[config.mk]
export PLATFORM = asap7
export DESIGN_NAME = uart_tx_arbiter
export DESIGN_NICKNAME = d
export VERILOG_FILES = /design/src/rtl/uart_tx_arbiter.sv
export SDC_FILE = /design/constraint.sdc
export NUM_CORES = 1
export LEC_CHECK = 0
export BUFFER_PORTS_ARGS = -buffer_cell BUFx2_ASAP7_75t_R
export CORE_ASPECT_RATIO = 0.7
export CORE_MARGIN = 1
export CORE_UTILIZATION = 44
export CORNER = BC
export DETAILED_ROUTE_END_ITERATION = 10
export PLACE_DENSITY = 0.77
export SLEW_MARGIN = 5
export SYNTH_ARGS = -nofsm -noshare
export SYNTH_HDL_FRONTEND = slang
export SYNTH_SLANG_ARGS = --single-unit
[constraint.sdc]
# times in ps, capacitances in fF
create_clock -name clk -period 200 [get_ports clk]
set_input_delay 20 -clock clk [delete_from_list [all_inputs] [get_ports clk]]
set_output_delay 20 -clock clk [all_outputs]
set_load 3 [all_outputs]
[src/rtl/uart_tx_arbiter.sv]
// uart_tx_arbiter: shares one buffered UART transmitter among up to four
// byte producers. Arbitration is round-robin and per message. A granted
// requester keeps the transmitter until it sends a byte flagged last, or
// until the length guard forces release. The LOCKED data path is a pure
// combinational pass-through, so no byte is ever held inside this block.
module uart_tx_arbiter #(
  parameter int NREQ    = 4,
  parameter int MAX_LEN = 16
) (
  input  logic              clk,
  input  logic              reset,
  input  logic [NREQ*8-1:0] req_data,
  input  logic [NREQ-1:0]   req_valid,
  input  logic [NREQ-1:0]   req_last,
  output logic [NREQ-1:0]   req_ready,
  output logic [7:0]        out_data,
  output logic              out_valid,
  input  logic              out_ready,
  output logic [1:0]        grant_id,
  output logic              busy
);

  typedef enum logic [0:0] {
    ST_IDLE   = 1'b0,
    ST_LOCKED = 1'b1
  } state_t;

  // Beat count at which the current beat is the last one allowed in a grant.
  localparam logic [7:0] LEN_LIMIT = 8'(MAX_LEN - 1);
  localparam logic [1:0] LAST_IDX  = 2'(NREQ - 1);

  state_t     state_r, state_s;
  logic [1:0] ptr_r, ptr_s;
  logic [1:0] grant_r, grant_s;
  logic [7:0] beat_cnt_r, beat_cnt_s;

  logic       locked_s;
  logic       sel_valid_s;
  logic       sel_last_s;
  logic [7:0] sel_data_s;
  logic [1:0] win_idx_s;
  logic [2:0] win_dist_s;
  logic       beat_s;

  assign locked_s = (state_r == ST_LOCKED);

  // Select the granted requester's byte, valid and last flag.
  always_comb begin
    sel_valid_s = 1'b0;
    sel_last_s  = 1'b0;
    sel_data_s  = 8'h00;
    for (int i = 0; i < NREQ; i++) begin
      sel_valid_s = sel_valid_s | (req_valid[i] & (grant_r == 2'(i)));
      sel_last_s  = sel_last_s  | (req_last[i]  & (grant_r == 2'(i)));
      sel_data_s  = sel_data_s  | (req_data[8*i +: 8] & {8{grant_r == 2'(i)}});
    end
  end

  // Round-robin pick: the valid requester closest to ptr, counting upward
  // modulo NREQ.
  always_comb begin
    int dist_v;
    logic take_v;
    win_idx_s  = 2'd0;
    win_dist_s = 3'(NREQ);
    dist_v     = 0;
    take_v     = 1'b0;
    for (int i = 0; i < NREQ; i++) begin
      dist_v     = i - int'(ptr_r);
      dist_v     = (dist_v < 0) ? dist_v + NREQ : dist_v;
      take_v     = req_valid[i] & (3'(dist_v) < win_dist_s);
      win_idx_s  = take_v ? 2'(i) : win_idx_s;
      win_dist_s = take_v ? 3'(dist_v) : win_dist_s;
    end
  end

  // Drive the transmitter channel and the ready lines back to the producers.
  always_comb begin
    out_valid = locked_s & sel_valid_s;
    out_data  = locked_s ? sel_data_s : 8'h00;
    busy      = locked_s;
    grant_id  = grant_r;
    for (int i = 0; i < NREQ; i++) begin
      req_ready[i] = locked_s & out_ready & (grant_r == 2'(i));
    end
  end

  assign beat_s = out_valid & out_ready;

  // Compute the next arbitration state, grant, pointer and beat count.
  always_comb begin
    state_s    = state_r;
    ptr_s      = ptr_r;
    grant_s    = grant_r;
    beat_cnt_s = beat_cnt_r;
    case (state_r)
      ST_IDLE: begin
        if (|req_valid) begin
          state_s    = ST_LOCKED;
          grant_s    = win_idx_s;
          beat_cnt_s = 8'd0;
        end else begin
          state_s = ST_IDLE;
        end
      end
      ST_LOCKED: begin
        if (beat_s) begin
          beat_cnt_s = beat_cnt_r + 8'd1;
          if (sel_last_s || (beat_cnt_r == LEN_LIMIT)) begin
            state_s = ST_IDLE;
            ptr_s   = (grant_r == LAST_IDX) ? 2'd0 : grant_r + 2'd1;
          end else begin
            state_s = ST_LOCKED;
          end
        end else begin
          state_s = ST_LOCKED;
        end
      end
      default: begin
        state_s    = ST_IDLE;
        ptr_s      = 2'd0;
        grant_s    = 2'd0;
        beat_cnt_s = 8'd0;
      end
    endcase
  end

  // State registers; reset abandons any message in flight.
  always_ff @(posedge clk) begin
    if (reset) begin
      state_r    <= ST_IDLE;
      ptr_r      <= 2'd0;
      grant_r    <= 2'd0;
      beat_cnt_r <= 8'd0;
    end else begin
      state_r    <= state_s;
      ptr_r      <= ptr_s;
      grant_r    <= grant_s;
      beat_cnt_r <= beat_cnt_s;
    end
  end

endmodule

After elaboration in Yosys (flattened, before gate mapping)
Index checks and enable logic that the tools add are counted.
{ "word_totals": {"out_inout_bits": 16, "input_bits": 43, "reg_bits": 13, "wordCells": 86} }
{ "classes": {"n_eq_ne": 6, "mux": 19, "bitwise": 33, "reduce_logical": 6, "add_sub_neg": 10, "magnitude_cmp": 8} }
{ "ops": {"columns": ["operator", "n"], "rows": [
  ["bitwise AND 8 bit", 4],
  ["two-way mux 8 bit", 3],
  ["OR 8 bit", 3],
  ["two-way mux 3 bit", 7],
  ["bitwise AND 1 bit", 19],
  ["case mux 8 bit (2 select lines)", 1],
  ["adder 3 bit (second input constant)", 4],
  ["less-than comparator 3 x 1 -> 1 bit (second input constant)", 4],
  ["less-than comparator 3 bit", 3],
  ["adder 8 x 1 -> 8 bit (second input constant)", 1],
  ["== test 8 x 4 -> 1 bit (second input constant)", 1],
  ["two-way mux 2 bit", 3],
  ["OR 1 bit", 6],
  ["subtractor 1 x 2 -> 3 bit (first input constant)", 2],
  ["subtractor 2 x 2 -> 3 bit (first input constant)", 2],
  ["== test 2 bit (second input constant)", 2],
  ["two-way mux 1 bit", 4],
  ["AND reduction 2 bit", 2],
  ["OR reduction 4 bit", 1],
  ["less-than comparator 3 bit (second input constant)", 1],
  ["AND reduction 3 bit", 1],
  ["adder 2 x 1 -> 2 bit (second input constant)", 1],
  ["== test 2 x 1 -> 1 bit (second input constant)", 1],
  ["logical NOT 2 bit", 1],
  ["5 further kinds", 5]
]} }

Depth between registers and ports, before layout
Gate-level depths: netlist (run 1).
{ "depth": {"word_depth": 15, "ltp_mapped": 6, "ltp_nobuf": 5} }

Worst setup path after synthesis (run 1)
Ideal clock, no wire load.
{ "synth_timing": {"kind": "register to register", "startpoint": "reg beat_cnt_r[0]", "endpoint": "reg beat_cnt_r[5]", "required_time_ps": 185.0, "stages_incl_launch_ff": 6, "path_buffers": 0, "t_arrival_ps": 177.5, "period_less_slack_ps": 192.5, "path_slack_ps": 7.5, "setup_ps": 15.0, "cell_sequence": "DFFHQNx1 OR2x2 OR4x1 OR4x1 XOR2x2 AND2x2"} }
{ "synth_between": {"elab_chain_len": 3} }
{ "synth_rtl": {"columns": ["element", "line", "source"], "rows": [
  ["start, declared", "35", "logic [7:0] beat_cnt_r, beat_cnt_s;"],
  ["start signal, assigned", "139", "beat_cnt_r <= beat_cnt_s;"],
  ["adder 8 x 1 -> 8 bit", "108", "beat_cnt_s = beat_cnt_r + 8'd1;"],
  ["two-way mux 8 bit", "107", "if (beat_s) begin"],
  ["case mux 8 bit (2 select lines)", "96", "case (state_r)"]
]} }
No other way between the ends. The select of a mux whose other input is x is not followed.
A chain may end at the register's enable or synchronous reset.

Worst setup path in the final report (run 1)
{ "layout_timing": {"startpoint": "reg grant_r[0] (netlist: grant_id[0])", "endpoint": "out out_data[0]"} }
{ "layout_between": {"elab_chain_len": 6, "word_cells_on_any_way": 12, "cone_classes": "eq/ne: 3; mux: 1; bitwise: 7; reduce/logical: 1"} }
{ "layout_rtl": {"columns": ["element", "line", "source"], "rows": [
  ["start, declared", "34", "logic [1:0] grant_r, grant_s;"],
  ["start signal, assigned", "138", "grant_r <= grant_s;"],
  ["== test 2 x 1 -> 1 bit / logical NOT 2 bit (equally long branches)", "55", "sel_data_s = sel_data_s | (req_data[8*i +: 8] & {8{grant_r == 2'(i)}});"],
  ["bitwise AND 8 bit", "55", null],
  ["OR 8 bit (2 in series)", "55", null],
  ["OR 8 bit *", "55", null],
  ["two-way mux 8 bit *", "80", "out_data = locked_s ? sel_data_s : 8'h00;"],
  ["end, declared", "16", "output logic [7:0] out_data,"]
]} }
Mark *: on every way between the ends. The rest lies on a longest branch, timed or not.

==> results of run 1 <==
==> flip-flops by register name, indices dropped and copies added (netlist names) <==
register,count
ptr_r,2
grant_id,2
busy,1
beat_cnt_r,8
==> repair_timing <==
action                     in CTS  in global routing
gates cloned                    1                  1
setup endpoints to repair       8                 14
pin swaps                       1                  1
hold endpoints to repair        0                  0
gates resized for setup        22                  0
setup buffers                   2                  1
==> path summary, 6_finish.rpt <==
kind | endpoint | cells past startpoint
setup / recovery | out_data[0] | 6
hold / removal | grant_id[0]$_SDFFE_PP0P_ | 2
setup reg to reg | beat_cnt_r[1]$_SDFFE_PP0P_ | 6
hold reg to reg | beat_cnt_r[2]$_SDFFE_PP0P_ | 2
==> critical path, stage by stage (launching register included) <==
cell and delay [ps]:
DFFHQNx2 51, BUFx12f 19, AND2x2 16, AO21x1 15, OR2x2 15, OA211x2 26
BUFx6f 14
==> metal layers <==
metal	GRT usage [%]	vias up
M1	-	703
M2	18.9	844
M3	14.2	140
M4	3.37	43
M5	1.83	0
M6	0	0
M7	0	-
==> stage by stage <==
| step | cell area, µm² | setup slack, ps | TNS (ps) | util (%) | total power [mW] |
|---|---|---|---|---|---|
| 6_report | 24.7 | -8.72 | -68.7 | 64.0 | 0.402 |
| 5_1_grt | 24.7 | -13.9 | -116 | 64.0 | 0.414 |
| 4_1_cts | 24.5 | -8.46 | -64.1 | 63.6 | 0.400 |
| 3_5_place_dp | 23.1 | -0.456 | -0.688 | 60.0 | 0.316 |
| 3_3_place_gp | 23.1 | 0.371 | 0 | 60.0 | 0.316 |
| 2_1_floorplan | 17.6 | 7.45 | 0 | - | 0.261 |
==> cell families (layout without fill, tap and decap cells) <==
| family | count (synthesis) | after routing | synth area share [%] |
|---|---|---|---|
| flip-flops | 13 | 13 | 21.5 |
| buffers and inverters | 25 | 92 | 8.76 |
| AND/OR/NAND/NOR | 67 | 68 | 35.8 |
| XOR/XNOR | 3 | 3 | 2.73 |
| AO/OA/AOI/OAI | 50 | 50 | 31.2 |
==> area by class of cell <==
type	instances	area, µm²	area share, %
clock buffers	4	0.292	1.18
multi-input cells	121	12.4	50.3
inverters	16	0.773	3.13
well taps	38	1.11	4.49
repair buffers	72	6.28	25.5
flip-flops and latches	13	3.81	15.4
==> placed cells by master, fill, tap and decap left out, types with 2 or more instances in the layout <==
cell      count
OA211x2      15
AO221x1       4
AO32x1        2
OR5x1         3
OR4x1         3
NOR2x1        5
OR2x2        10
AOI21x1       2
BUFx6f        9
AND4x1        3
BUFx2        54
OAI21x1       5
DFFHQNx1     12
AO21x1       18
XOR2x2        3
OR3x1         8
AND3x1        5
BUFx3        11
NAND2x1       8
AND2x2       20
INVx1        14
==> power by group through the flow <==
stage / sequential (mW) / clock, mW / combinational [mW]
global placement: 0.115 / 0 / 0.201
floorplan: 0.117 / 0 / 0.144
detailed placement: 0.115 / 0 / 0.201
global route: 0.112 / 0.0629 / 0.239
CTS: 0.112 / 0.0605 / 0.228
finish: 0.112 / 0.0592 / 0.231
==> out/results.txt, run 1 <==
required time of the critical path = 180 ps
hold path start = reset
Cell Int Power = 0.262 mW
Net Count, Synth = 201
P per Cell Area = 16300 nW/µm²
outcome = finished with violations
Via Count = 1730
DR WL/cell = 1.70 µm
number of hold buffers added after cts = 0
post-synth top area share = 21.5%
ANT cells = 0
Layout fillers = 216
M2 wire length = 171 µm
critical path data arrival time = 189 ps
CTS tree = built
ys flop type = DFFHQNx1
Setup Viol. Count Final = 9
Seq/Total Area, Yosys = 21.5%
most common cell in the netlist = AND2x2
core box area = 38.5 µm²
max-slew violation count = 0
Skew-Pair Late Insertion Delay = 31 ps
M3 routed WL = 191 µm
Die Span Y = 7.30 µm
share of cells above drive strength 1 = 58.4%
Max H-tree Level = 1
Max VDD drop = 3.97 mV
Die ar. = 69.8 µm²
initial DRC count = 36
M4 WL = 63 µm
Clock transition at path regs = 18 ps
DRT antenna net count = 0
Hold Path Class = in2reg
CTS max path bufs = 2
I/O Pins = 59
CTS Root Cell = BUFx2
Synth area leader = DFFHQNx1
pin count of the biggest net entering global routing = 20
maxcap violations = 0
Layout area overhead = 39.8%
Final Skew = 2.21 ps
FF+latch count, synth = 13
Worst Path Max Fanout = 12
clock buffer count from CTS = 3
Tot GR Track Use = 7.83%
relative slew slack = 87.2%
drt via density = 6.55
number of clock sinks = 13
Post-Layout Cell Count = 264
top cells by area, synth = DFFHQNx1 21%, AND2x2 9.9%, OA211x2 9.9%, AO21x1 8.9%, OR2x2 5.0%
failing checks = negative setup slack
global-route wire length before repair = 688 µm
Comb power frac = 57.5%
Crit. End Element = output port
dpl hpwl = 358 µm
CP startpoint kind = flop
f_max = 4790 MHz
Final min period = 209 ps
top layer used by detailed routing = M5
placer congestion estimate = 0.513
Detailed Route WL = 450 µm
setup ws final = -8.72 ps
RSZ-0062 raised after global routing = yes
synth unique cells = 29
Port-buffer cells = 58
Yosys warnings = 1
synth cell count leaders = 20 x AND2x2, 18 x AO21x1, 15 x OA211x2, 14 x INVx1, 13 x DFFHQNx1
Crit Path Class = reg2out
row count = 19
Fin. Hold Viols = 0
static leakage = 17.1 nW
Slew @ Worst Pin = 40.9 ps
CP Launch Point = grant_id[0]$_SDFFE_PP0P_
Worst R2R Start = grant_id[0]$_SDFFE_PP0P_
Reg power frac = 27.8%
DRT Pass-1 Iters = 4
initial cell density of the core = 45.8%
Post-Synthesis Cell Area = 17.6 µm²
DP Cell Count = 255
Gate Count Post-Synth = 158
switching share of total power = 34.8%
Syn Area/Cell = 0.112 µm²
Clk pwr share = 14.7%
GRT overflow = 0
final hold slack = 2.82 ps
switching power = 0.140 mW
fin nets = 270
vias in the first global route = 1510
Post-synth ARST share = 0%
Period Utilization, post-route = 104%
DRC Markers = 0
Die Span X = 9.57 µm
FF-to-FF setup slack = 7 ps
Power figures use the tool's default switching activity.
==> run 2: changes to the inputs <==
SKIP_CTS_REPAIR_TIMING = 1   (was not set)
==> out/results.txt, run 2 (synthesized netlist as in run 1, its figures left out) <==
outcome = finished with violations
failing checks = negative setup slack
ANT cells = 0
initial DRC count = 27
CTS Root Cell = BUFx2
required time of the critical path = 180 ps
max FFs per register = 8
CTS tree = built
setup ws final = -9.64 ps
Clock transition at path regs = 18 ps
Skew-Pair Late Insertion Delay = 31 ps
Via Count = 1706
Seq. cell area = 3.81 µm²
maxcap violations = 0
Slew @ Worst Pin = 43.1 ps
fin nets = 268
Final Skew = 2.13 ps
Crit. End Element = output port
max-slew violation count = 0
Final min period = 210 ps
Worst Path Max Fanout = 11
DR WL/cell = 1.69 µm
Port-buffer cells = 58
relative slew slack = 86.5%
initial cell density of the core = 45.8%
critical path data arrival time = 190 ps
share of cells above drive strength 1 = 58.5%
Die ar. = 69.8 µm²
RSZ-0062 raised after global routing = yes
DRT Pass-1 Iters = 3
core box area = 38.5 µm²
Multi-input gate area = 12.3 µm²
Max VDD drop = 3.94 mV
Fin. Hold Viols = 0
most frequent cells in the layout = 54 x BUFx2, 20 x AND2x2, 18 x AO21x1
DRT antenna net count = 0
Max H-tree Level = 1
row count = 19
I/O Pins = 59
P per Cell Area = 16300 nW/µm²
Tot GR Track Use = 7.68%
Die Span Y = 7.30 µm
final hold slack = 2.91 ps
DRC Markers = 0
dpl hpwl = 358 µm
static leakage = 16.8 nW
f_max = 4770 MHz
placer congestion estimate = 0.513
global-route wire length before repair = 676 µm
vias in the first global route = 1498
Die Span X = 9.57 µm
Post-Layout Cell Count = 262
Layout fillers = 221
Period Utilization, post-route = 105%
number of clock sinks = 13
Detailed Route WL = 442 µm
drt via density = 6.51
CP startpoint kind = flop
Layout area overhead = 38.4%
commonest non-fill, non-tap cell in the layout = BUFx2
Crit Path Class = reg2out
CTS max path bufs = 2
GRT overflow = 0
clock buffer count from CTS = 3
pin count of the biggest net entering global routing = 27
DP Cell Count = 255
Top reg by flops = beat_cnt_r
Hold Path Class = in2reg
Setup Viol. Count Final = 10
[run 2: critical path, stage by stage, from the launching register on]
cell and delay (ps):
DFFHQNx2 52, BUFx12f 19, AND2x2 16, AO21x1 15, OR2x2 15, OA211x2 26, BUFx6f 14
[run 2: area by class of cell]
class                           instances  area share [%]
Tap cell                               38            4.54
Sequential cell                        13            15.6
Multi-Input combinational cell        120            50.4
Inverter                               16            3.16
Clock buffer                            4            1.19
Timing Repair Buffer                   71            25.1
[run 2: per-layer routing]
| metal | wire (µm) | track usage, % | part of all wire (%) |
|---|---|---|---|
| M2 | 171 | 18.6 | 39 |
| M5 | 26 | 1.76 | 5.9 |
| M4 | 54 | 3.43 | 12 |
| M3 | 190 | 13.8 | 43 |
| M6 | 0 | 0 | 0 |
| M7 | 0 | 0 | 0 |
[run 2: through the flow]
| step | setup TNS (ps) | util (%) | setup WS [ps] | instance area [µm²] | total power, mW |
|---|---|---|---|---|---|
| detailed placement | -0.688 | 60.0 | -0.456 | 23.1 | 0.316 |
| finish | -81.0 | 63.4 | -9.64 | 24.4 | 0.398 |
| global route | -138 | 63.4 | -14.5 | 24.4 | 0.410 |
| global placement | 0 | 60.0 | 0.371 | 23.1 | 0.316 |
| floorplan | 0 | - | 7.45 | 17.6 | 0.261 |
| CTS | -295 | 60.7 | -37.7 | 23.4 | 0.374 |
[run 2: path summary, 6_finish.rpt]
check	start	to	slack (ps)	cells after the start
worst min-delay path	reset	grant_id[0]$_SDFFE_PP0P_	3	2
worst max register to register	grant_id[0]$_SDFFE_PP0P_	beat_cnt_r[0]$_SDFFE_PP0P_	-5	7
worst max-delay path	grant_id[0]$_SDFFE_PP0P_	out_data[1]	-10	6
worst min register to register	beat_cnt_r[2]$_SDFFE_PP0P_	beat_cnt_r[2]$_SDFFE_PP0P_	50	2
[run 2: power breakdown]
part / internal (mW) / total (mW) / switching [mW]
Combinational: 0.126 / 0.227 / 0.101
Clock: 0.0266 / 0.0598 / 0.0332
Sequential: 0.107 / 0.112 / 0.00510
